==> config.mk <==
export PLATFORM = asap7
export DESIGN_NAME = audio_sample_player
export DESIGN_NICKNAME = d
export VERILOG_FILES = /design/src/rtl/audio_sample_player.sv
export SDC_FILE = /design/constraint.sdc
export NUM_CORES = 1
export LEC_CHECK = 0
export BUFFER_PORTS_ARGS = -buffer_cell BUFx2_ASAP7_75t_R
export CORE_MARGIN = 1.2
export CORE_UTILIZATION = 57
export CORNER = WC
export DETAILED_ROUTE_END_ITERATION = 12
export PLACE_DENSITY = 0.9
export SLEW_MARGIN = 10
export SYNTH_ARGS = -nofsm -noshare
export SYNTH_HDL_FRONTEND = slang
export SYNTH_SLANG_ARGS = --single-unit
==> constraint.sdc <==
# times in ps, capacitances in fF
create_clock -name clk -period 1290 [get_ports clk]
set_input_delay 258 -clock clk [delete_from_list [all_inputs] [get_ports clk]]
set_output_delay 258 -clock clk [all_outputs]
set_load 2 [all_outputs]
==> src/rtl/audio_sample_player.sv <==
// Playback stage: pops one byte from the sample FIFO per sample tick, applies a
// 17-step volume scale about midscale and presents the result to the PWM stage.
// Primes the FIFO before playing and emits silence and re-primes on underrun.
module audio_sample_player #(
  parameter int unsigned START_LEVEL = 512,
  parameter int unsigned MIDSCALE    = 128
) (
  input  logic        clk,
  input  logic        reset_n,
  input  logic        enable,
  input  logic        sample_tick,
  input  logic [4:0]  volume,
  input  logic [7:0]  fifo_dout,
  input  logic        fifo_empty,
  input  logic [10:0] fifo_data_count,
  output logic        fifo_rd_en,
  output logic [7:0]  music_data,
  output logic        sample_valid,
  output logic        playing,
  output logic        underrun,
  output logic [15:0] underrun_count
);

  localparam int unsigned DW = 8;
  localparam int unsigned VW = 5;
  localparam int unsigned CW = 11;
  localparam int unsigned UW = 16;
  localparam int unsigned PW = 14;

  localparam logic [DW-1:0]        MID_CODE  = DW'(MIDSCALE);
  localparam logic signed [DW:0]   MID_S9    = (DW+1)'(MIDSCALE);
  localparam logic [CW-1:0]        START_CNT = CW'(START_LEVEL);
  localparam logic [VW-1:0]        UNITY     = VW'(16);
  localparam logic [UW-1:0]        CNT_MAX   = '1;

  typedef enum logic [2:0] {
    IDLE,
    PRIME,
    WAIT_TICK,
    READ,
    CAPTURE
  } state_t;

  state_t             state, state_nxt;
  logic               tick_pending, pending_nxt;
  logic               abort, abort_nxt;
  logic [DW-1:0]      music_nxt;
  logic               valid_nxt;
  logic               underrun_nxt;
  logic [UW-1:0]      count_nxt;
  logic               rd_nxt;
  logic               playing_nxt;

  logic signed [DW:0]   diff;
  logic [VW-1:0]        gain;
  logic signed [PW-1:0] prod;
  logic [DW-1:0]        scaled;

  // Volume scaling about midscale; result always lands in 0..255
  always_comb begin
    diff   = $signed({1'b0, fifo_dout}) - MID_S9;
    gain   = (volume > UNITY) ? UNITY : volume;
    prod   = PW'(diff) * $signed({(PW-VW)'(0), gain});
    scaled = DW'((prod >>> 4) + PW'(MID_S9));
  end

  // Next-state and next-output decode
  always_comb begin
    state_nxt    = state;
    pending_nxt  = tick_pending;
    abort_nxt    = abort;
    music_nxt    = music_data;
    valid_nxt    = 1'b0;
    underrun_nxt = 1'b0;
    count_nxt    = underrun_count;

    case (state)
      IDLE: begin
        if (enable) state_nxt = PRIME;
      end
      PRIME: begin
        if (!enable)                           state_nxt = IDLE;
        else if (fifo_data_count >= START_CNT) state_nxt = WAIT_TICK;
      end
      WAIT_TICK: begin
        if (!enable) begin
          state_nxt = IDLE;
        end else if (sample_tick || tick_pending) begin
          pending_nxt = 1'b0;
          if (fifo_empty) begin
            underrun_nxt = 1'b1;
            music_nxt    = MID_CODE;
            if (underrun_count != CNT_MAX) count_nxt = underrun_count + UW'(1);
            state_nxt    = PRIME;
          end else begin
            state_nxt = READ;
          end
        end
      end
      READ: begin
        if (sample_tick) pending_nxt = 1'b1;
        if (!enable)     abort_nxt   = 1'b1;
        state_nxt = CAPTURE;
      end
      CAPTURE: begin
        if (sample_tick) pending_nxt = 1'b1;
        if (abort || !enable) begin
          state_nxt = IDLE;
        end else begin
          music_nxt = scaled;
          valid_nxt = 1'b1;
          state_nxt = WAIT_TICK;
        end
      end
      default: state_nxt = IDLE;
    endcase

    // Being in or entering IDLE always means silence and no stale tick/abort
    if (state_nxt == IDLE) begin
      music_nxt   = MID_CODE;
      pending_nxt = 1'b0;
      abort_nxt   = 1'b0;
    end

    rd_nxt      = (state_nxt == READ);
    playing_nxt = (state_nxt == WAIT_TICK) || (state_nxt == READ) ||
                  (state_nxt == CAPTURE);
  end

  // State and registered outputs
  always_ff @(posedge clk or negedge reset_n) begin
    if (!reset_n) begin
      state          <= IDLE;
      tick_pending   <= 1'b0;
      abort          <= 1'b0;
      fifo_rd_en     <= 1'b0;
      music_data     <= MID_CODE;
      sample_valid   <= 1'b0;
      playing        <= 1'b0;
      underrun       <= 1'b0;
      underrun_count <= '0;
    end else begin
      state          <= state_nxt;
      tick_pending   <= pending_nxt;
      abort          <= abort_nxt;
      fifo_rd_en     <= rd_nxt;
      music_data     <= music_nxt;
      sample_valid   <= valid_nxt;
      playing        <= playing_nxt;
      underrun       <= underrun_nxt;
      underrun_count <= count_nxt;
    end
  end

endmodule

# Word-level counts from Yosys, hierarchy flattened
# Cells that the tools add are included.
# classes
add_sub_neg,3
multipliers,1
div_mod_pow,0
n_lt_le_gt_ge,2
n_eq_ne,14
shifts,0
n_mux,29
bitwise_logic,0
n_reduce_logical,15
# ops
op,n
2-to-1 mux 8 bit,5
"adder 16 x 1 -> 16 bit, second input constant",1
"inequality test 16 bit, second input constant",1
case mux 8 bit (2 select lines),1
2-to-1 mux 3 bit,5
case mux 3 bit (5 select lines),1
2-to-1 mux 1 bit,13
"equality test 3 x 2 -> 1 bit, second input constant",4
multiplier 9 x 6 -> 12 bit,1
"inequality test 3 bit, second input constant",4
"greater-or-equal comparator 11 x 10 -> 1 bit, second input constant",1
AND reduction 5 bit,2
"subtractor 8 x 8 -> 9 bit, second input constant",1
"adder 8 bit, second input constant",1
"equality test 3 bit, second input constant",2
logical NOT 3 bit,2
nonzero test 3 bit,2
"> comparator 5 bit, second input constant",1
2-to-1 mux 5 bit,1
logical OR 1 bit,4
2-to-1 mux 2 bit,2
AND reduction 4 bit,1
"equality test 3 x 1 -> 1 bit, second input constant",1
"inequality test 3 x 1 -> 1 bit, second input constant",1
6 further kinds,6
# totals
register_bits,33
latchBits,0
ramBits,0
rom_bits,0
inputBits,29
output_inout_bits,28
wordCells,73
n_memories,0

# Logic depth before layout (Yosys ltp)
# Gate-level depths: netlist (run 1).
# depth
depth_word,7
depth_mapped,14

# Worst setup path before layout (run 1)
# No wires, ideal clock.
# synth_path
path_kind,in2reg
from,input volume[4]
to,register music_data[4]
setup_ps,41.7
arrival_ps,977.3
slack_ps,271.0
path_stages,13
path_cell_list,BUFx2 INVx1 BUFx2 AND3x1 FAx1 XOR2x2 FAx1 OR2x2 OR3x1 OA211x2 OA221x2 XOR2x2 OAI22x1
# synth_via
elab_chain_len,7
# synth_rtl
element,line,source
"start, declared",12,"input logic [4:0] volume,"
> comparator 5 bit,62,gain = (volume > UNITY) ? UNITY : volume;
2-to-1 mux 5 bit *,62,
multiplier 9 x 6 -> 12 bit *,63,"prod = PW'(diff) * $signed({(PW-VW)'(0), gain});"
adder 8 bit *,64,scaled = DW'((prod >>> 4) + PW'(MID_S9));
2-to-1 mux 8 bit *,107,if (abort || !enable) begin
case mux 8 bit (2 select lines) *,77,case (state)
2-to-1 mux 8 bit *,119,if (state_nxt == IDLE) begin
"end signal, assigned",147,music_data <= music_nxt;
"end, declared",17,"output logic [7:0] music_data,"
# Mark *: on every way between the ends. The rest lies on a longest branch, timed or not. The select of a mux whose other input is x is not followed.
# A chain may end at the register's enable or synchronous reset.

# Worst setup path in the final report (run 1)
# Same ends and word-level chain as after synthesis.

==> run metrics, run 1 <==
Final ANT Viol Nets 0; post-synthesis cell type with the largest combined area DFFASRHQNx1; via count 2788; Syn Area/Cell 0.137 sq um; Clock Latency Late Sink 76 ps; CP Launch Type primary input; Slew headroom 0.320; CTS tree built; Setup TNS 0 ps; Die Y-Extent 10.9 um; DP HPWL 582 um; Seq cells post-synth 33; Crit path arrival time 1086 ps; slowest stage cell, crit path FAx1; vias per std cell 6.42; setup repair after global routing missed its margin no; # rows 30; Max-Cap Viols 0; # clock sinks 33; cts-stage hold buffer count 0; Req. time, crit path 1329 ps; Final #Nets 412; first-pass GRT wire length 1210 um; TritonRoute pass-1 iters 3; Critical Path Sink Type flop; Cells after Synth 300; Fillers 357; Worst R2R Setup Slack 755 ps; FMAX 955 MHz; total CTS buffers 5; Area Overhead vs Synth 14.8%; critical path cell sequence BUFx2, INVx1, AND3x1, FAx1, XOR2x2, FAx1, OR2x2, OR3x1, OA211x2, OA221x2, XOR2x2, OAI22x1; IO Count 57; PwrDens 1340 mW/mm^2; Crit path largest cell delay 137 ps; Core ar. 68.2 sq um; largest net degree at the start of global routing 34; Core Util, Final 0.693; Critical Setup Path Class primary input to flop; worst-margin pin slew 218 ps; port bufs 47; grt ovf 0; DRC Markers 0; CP delay by family, top adder cells; vias in the first global route 2718; Area contributors post-synth DFFASRHQNx1, XNOR2x2, XOR2x2; setup bufs post-CTS 0; maximum VDD drop 0.000511 V; Clock Tree Buf Depth 2; # setup viols final 0; Iteration-0 DRC Markers 83; Leak 492 nW; period utilization 0.812; Placed Instances 426; Non-Filler Instances 434; most frequent cell after synthesis INVx1; asr flop ratio synth 1.00; DIE WIDTH 10.9 um; Hold Fails Final Rpt 0; Root Buffer BUFx2; top cell type's share of synthesized area 0.304; GRT Total Usage 0.0738; Buf/Inv on CP 2; worst-path maximum fanout 17; hold crit path type flop to flop; fraction of layout cells with a size suffix above 1 0.393; Synth Flop Type DFFASRHQNx1; clk slew on worst S/H paths 45 ps; Ys Warns 1; crit path time final 1047 ps; Starting Density 0.603; Pins Over Slew Limit 0; routed len/inst 1.57 um; post-route total power 0.0635 mW; Netlist cell types 42; Ant. Diodes 0; worst hold margin 81.9 ps; status finished, final reports clean; # H-tree levels 2; final RePlAce weighted congestion 0.506; register area share after synthesis 0.304; CTS resizes 0; Fin Clk Skew 7.98 ps; drt total wl 681 um; Synth top cells by count INVx1, DFFASRHQNx1, NAND2x1, NOR2x1, XNOR2x2; Synth Cell Area 41.2 sq um; DIE AREA 119 sq um
==> placed cells by master (no fill, tap or decap), types with 2 or more instances in the layout <==
cell type,count
XOR2x2,15
INVx2,2
MAJx2,9
AOI21x1,4
FAx1,10
AND4x1,2
INVx1,39
AOI22x1,4
OA211x2,4
BUFx2,53
OR4x1,5
OR5x1,2
NOR2x1,18
OR2x2,10
NAND2x1,20
AND2x2,15
AND3x1,12
OA21x2,10
AO22x1,3
TIEHIx1,33
AO21x1,9
XNOR2x1,6
OAI21x1,4
OR3x1,14
XNOR2x2,17
DFFASRHQNx1,33
OAI22x1,7
==> per-stage QoR <==
step | setup slack [ps] | cell area [sq um]
after CTS | 250 | 47.3
final | 243 | 47.3
after floorplan | 271 | 42.6
after global routing | 218 | 47.3
after detailed placement | 168 | 46.6
after global placement | 180 | 46.6
==> final timing paths <==
check,startpoint,endpoint,cells after the start
max in group asynchronous,reset_n,music_data[7],1
min,music_data[6],music_data[6],1
min reg2reg,music_data[6],music_data[6],1
min in group asynchronous,reset_n,underrun_count[5],1
max reg2reg,state[1],music_data[5],8
max,volume[4],music_data[4],12
==> state kept, by name (all words and copies together) (netlist names) <==
name and count:
abort 1, fifo_rd_en 1, music_data 8, playing 1
sample_valid 1, state 3, tick_pending 1, underrun 1
underrun_count 16
==> area by class of cell <==
cell class                 count  area, sq um  area share
clock buffer                   7        0.612      0.0130
tie                           33         1.44      0.0305
timing repair buffer          47         3.43      0.0725
inverter                      42         1.91      0.0404
tap                           60         1.75      0.0370
sequential                    33         12.5       0.265
clock inverter                 1       0.0729     0.00154
multi-input combinational    211         25.5       0.540
==> power breakdown <==
group,leakage (nW),total [mW],internal (mW),switching (mW)
combinational,413,0.0294,0.0140,0.0150
sequential,69.1,0.0201,0.0179,0.00213
clock,10.0,0.0140,0.00597,0.00797
total,492,0.0635,0.0378,0.0251
==> metal layers <==
layer	share of wire	routed length [um]	up-vias	track usage
M7	0	0	-	0
M6	0	0	0	0
M5	0.031	21	0	0.0220
M4	0.088	60	20	0.0209
M3	0.53	360	152	0.161
M2	0.35	239	1547	0.152
M1	-	-	1069	-
==> kinds of logic (layout without fill, tap and decap cells) <==
logic type                 Yosys count  after routing  synth area share
AOI/OAI and AO/OA                   52             52             0.157
xor gates and xnor gates            38             38             0.150
adders and majority gates           19             19            0.0783
buffers and inverters               55             97            0.0751
DFF                                 33             33             0.304
other                                1             33           0.00106
and+or+nand+nor                    102            102             0.235
Note: power is estimated with default switching activity, not from simulation.
==> run 2, diff against run 1 <==
- CORE_UTILIZATION: 57 -> 52
- PLACE_DENSITY: 0.9 -> 0.87
- clock period: 1290 -> 940 ps (I/O delays scaled with it)
==> run 2 against run 1 <==
Effect of this change: clock power grew 69%; die area grew 7.5%; critical endpoint unchanged; first-iteration DRC count shrank 76%; non-clock buffer count grew 4.
==> run metrics, run 2 (synthesized netlist as in run 1, its figures left out) <==
first-pass GRT wire length 1150 um; fraction of layout cells with a size suffix above 1 0.399; Fillers 395; Slew headroom 0.297; Hold Fails Final Rpt 0; cts-stage hold buffer count 0; hold crit path type flop to flop; setup bufs post-CTS 0; FMAX 1140 MHz; largest net degree at the start of global routing 34; # setup viols final 0; Pins Over Slew Limit 0; status finished, final reports clean; # rows 32; GRT Total Usage 0.0674; vias per std cell 6.23; DP HPWL 575 um; # H-tree levels 2; IO Count 57; Final ANT Viol Nets 0; period utilization 0.929; CTS tree built; Non-Filler Instances 442; Iteration-0 DRC Markers 20; top flop regs underrun_count (16), music_data (8), state (3); commonest non-fill, non-tap cells in the layout BUFx2, INVx1, DFFASRHQNx1, TIEHIx1, NAND2x1; Core Util, Final 0.626; Critical Setup Path Class primary input to flop; DRC Markers 0; DIE WIDTH 11.3 um; M2 wire length 224 um; CTS resizes 0; crit path time final 873 ps; PwrDens 1920 mW/mm^2; worst-margin pin slew 225 ps; Max-Cap Viols 0; vias in the first global route 2684; hold_sp music_data[4]; Root Buffer BUFx2; # clock sinks 33; Critical Path Sink Type flop; routed len/inst 1.52 um; Core ar. 76.5 sq um; Crit path arrival time 915 ps; Die Y-Extent 11.3 um; Area Overhead vs Synth 16.3%; DIE AREA 128 sq um; final worst setup slack 66.5 ps; Clock Latency Late Sink 76 ps; FF-to-FF Start state[1]; Leak 501 nW; Clock Tree Buf Depth 2; TritonRoute pass-1 iters 4; total CTS buffers 5; Setup TNS 0 ps; CP Launch Type primary input; WL M3 357 um; Final Instance Area 47.9 sq um; via count 2752; Placed Instances 434; clk slew on worst S/H paths 47 ps; commonest non-fill, non-tap cell in the layout BUFx2; Starting Density 0.538; Most flops, register underrun_count; worst-path maximum fanout 13; CP startpoint volume[4]; setup repair after global routing missed its margin no; port bufs 47; Final #Nets 416; Ant. Diodes 0; Placed Area 47.0 sq um; Req. time, crit path 981 ps; M4 wire length 69 um; Fin Clk Skew 7.10 ps; max reg flops 16; grt ovf 0; worst slack at placement -19.3 ps; maximum VDD drop 0.000606 V; final RePlAce weighted congestion 0.571; drt total wl 671 um
[run 2: power breakdown]
group          leakage (nW)  switching [mW]  internal, mW
Sequential             69.1         0.00294        0.0246
Combinational           417          0.0208        0.0196
Clock                  15.6          0.0103        0.0133
[run 2: layout make-up]
cell class	count	area (sq um)	area share
repair buffers	51	3.72	0.0776
flip-flops and latches	33	12.5	0.261
inverters	42	1.91	0.0399
multi-input cells	211	25.5	0.533
tie cells	33	1.44	0.0301
well taps	64	1.87	0.0390
clock buffers	8	0.919	0.0192
[run 2: routing by layer]
metal  vias up  GRT usage  part of all wire
M1        1077          -                 -
M2        1515      0.135              0.33
M3         139      0.150              0.53
M4          21     0.0209              0.10
M5           0     0.0193             0.028
M6           0          0                 0
M7           -          0                 0
[run 2: worst paths after layout]
| path | to | cells after the start | slack [ps] |
|---|---|---|---|
| setup / recovery | music_data[4] | 12 | 67 |
| setup reg to reg | music_data[5] | 8 | 410 |
| min in group asynchronous | underrun_count[7] | 1 | 143 |
| max in group asynchronous | music_data[7] | 1 | 696 |
| hold / removal | music_data[4] | 1 | 82 |
| hold reg to reg | music_data[4] | 1 | 82 |
[run 2: worst max-delay path, stage by stage]
cell,delay [ps]
BUFx2,25
INVx1,60
AND3x1,68
FAx1,107
XOR2x2,67
FAx1,115
OR2x2,47
OR3x1,53
OA211x2,67
OA221x2,52
XOR2x2,42
OAI22x1,20
[run 2: metrics by stage]
step / total power [mW] / hold WS (ps)
5_1_grt: 0.0961 / 86.4
2_1_floorplan: 0.0634 / 79.6
3_3_place_gp: 0.0685 / 82.9
6_report: 0.0920 / 82.3
3_5_place_dp: 0.0693 / 83.3
4_1_cts: 0.0925 / 82.2
==> run 3, diff against run 2 <==
- CORE_UTILIZATION: 52 -> 62
- PLACE_DENSITY: 0.87 -> 0.95
- clock period: 940 -> 1130 ps (I/O delays scaled with it)
==> run 3 against run 2 <==
Effect of this change: clock skew up 1.3 ps; clock power down 31%; core utilization up 12 points; final cell count down 2.0%; register-to-register slack better by 180 ps; critical path depth unchanged; die area down 13%; critical path type unchanged; largest power group unchanged.
==> run metrics, run 3 (synthesized netlist as in run 1, its figures left out) <==
cts-stage hold buffer count 0; Root Buffer BUFx2; worst-case reg-to-reg path depth 9; Die Y-Extent 10.5 um; DIE AREA 111 sq um; Buf/Inv on CP 2; M4 Use GR 0.0171; critical path cell sequence BUFx2, INVx1, AND3x1, FAx1, XOR2x2, FAx1, OR2x2, OR3x1, OA211x2, OA221x2, XOR2x2, OAI22x1; Fin Clk Skew 8.39 ps; first-pass GRT wire length 1150 um; # rows 29; CP delay by family, top adder cells; Worst R2R Setup Slack 593 ps; top flop regs underrun_count (16), music_data (8), state (3); TritonRoute pass-1 iters 3; DRC Markers 0; maximum VDD drop 0.000508 V; setup bufs post-CTS 0; GRT Total Usage 0.0770; GR Util M2 0.156; Crit path arrival time 995 ps; M3 track demand over resource 0.174; Hold Fails Final Rpt 0; Slew headroom 0.301; CTS tree built; Levels on crit path 12; IO Count 57; grt ovf 0; Setup TNS 0 ps; clk slew on worst S/H paths 50 ps; Area Overhead vs Synth 14.9%; Max-Cap Viols 0; Critical Setup Path Class primary input to flop; final RePlAce weighted congestion 0.527; Ant. Diodes 0; Final Instance Area 47.3 sq um; commonest non-fill, non-tap cells in the layout BUFx2, INVx1, DFFASRHQNx1, TIEHIx1, NAND2x1; Core ar. 63.4 sq um; commonest non-fill, non-tap cell in the layout BUFx2; Final ANT Viol Nets 0; DP HPWL 592 um; max reg flops 16; FMAX 1050 MHz; port bufs 47; Placed Area 46.6 sq um; setup repair after global routing missed its margin no; vias per std cell 6.40; worst-margin pin slew 224 ps; Core Util, Final 0.746; Clock Latency Late Sink 77 ps; Iteration-0 DRC Markers 74; global route hottest layer M3; Most flops, register underrun_count; CP Launch Type primary input; largest net degree at the start of global routing 34; Crit path largest cell delay 137 ps; Critical Path Sink Type flop; crit path time final 956 ps; Req. time, crit path 1169 ps; # setup viols final 0; DIE WIDTH 10.5 um; status finished, final reports clean; worst-path maximum fanout 13; slowest stage cell, crit path FAx1; Fillers 306; Pins Over Slew Limit 0; Reg-to-Reg End music_data[5]; # H-tree levels 2; Critical Path End music_data[4]; Leak 494 nW; total CTS buffers 5; CP startpoint volume[4]; drt total wl 686 um; Starting Density 0.649; Final #Nets 413; via count 2773; fraction of layout cells with a size suffix above 1 0.395; vias in the first global route 2681; CTS resizes 0; PwrDens 1540 mW/mm^2; period utilization 0.846; hold crit path type flop to flop; # clock sinks 33; FF-to-FF Start state[2]; Clock Tree Buf Depth 2; routed len/inst 1.58 um
run 3: cell count changes in the layout (fill, tap and decap cells not counted), sizes merged:
cell,previous run,this run
BUF,59,54
INV,42,44
run 3: area by class of cell:
cell class | instances | area [sq um] | area share
tie | 33 | 1.44 | 0.0305
multi-input combinational | 211 | 25.5 | 0.540
inverter | 42 | 1.91 | 0.0404
timing repair buffer | 48 | 3.50 | 0.0740
clock buffer | 6 | 0.569 | 0.0120
clock inverter | 2 | 0.146 | 0.00308
sequential | 33 | 12.5 | 0.264
tap | 58 | 1.69 | 0.0358
run 3: worst min-delay path by stage:
stage | startpoint | end | cells after the start
3_3_place_gp | music_data[0] | music_data[0] | 1
6_report | music_data[0] | music_data[0] | 1
2_1_floorplan | music_data[0] | music_data[0] | 1
5_1_grt | music_data[0] | music_data[0] | 1
3_5_place_dp | music_data[0] | music_data[0] | 1
4_1_cts | music_data[0] | music_data[0] | 1
run 3: report_power, final:
| part | internal (mW) | switching (mW) | leakage, nW |
|---|---|---|---|
| Sequential | 0.0204 | 0.00241 | 69.1 |
| Clock | 0.00704 | 0.00927 | 11.1 |
| Combinational | 0.0160 | 0.0172 | 413 |
run 3: per-layer routing:
layer / wire length (um) / up-vias
M7: 0 / -
M6: 0 / 0
M5: 21 / 0
M4: 60 / 19
M3: 372 / 161
M2: 231 / 1523
M1: - / 1070
run 3: worst register-to-register path: cells and delay by family (launching register included):
family | cells | stage delay (ps)
AOI/OAI and AO/OA | 3 | 172
and+or+nand+nor | 4 | 146
DFF | 1 | 139
buffers and inverters | 2 | 50
run 3: through the flow:
stage / hold slack (ps) / power [mW] / cells / worst slack (ps)
global placement: 83.2 / 0.0564 / 425 / 108
floorplan: 79.6 / 0.0528 / 332 / 143
global route: 85.1 / 0.0758 / 433 / 145
finish: 82.4 / 0.0729 / 433 / 174
CTS: 82.8 / 0.0732 / 433 / 172
detailed placement: 83.9 / 0.0573 / 425 / 88.8
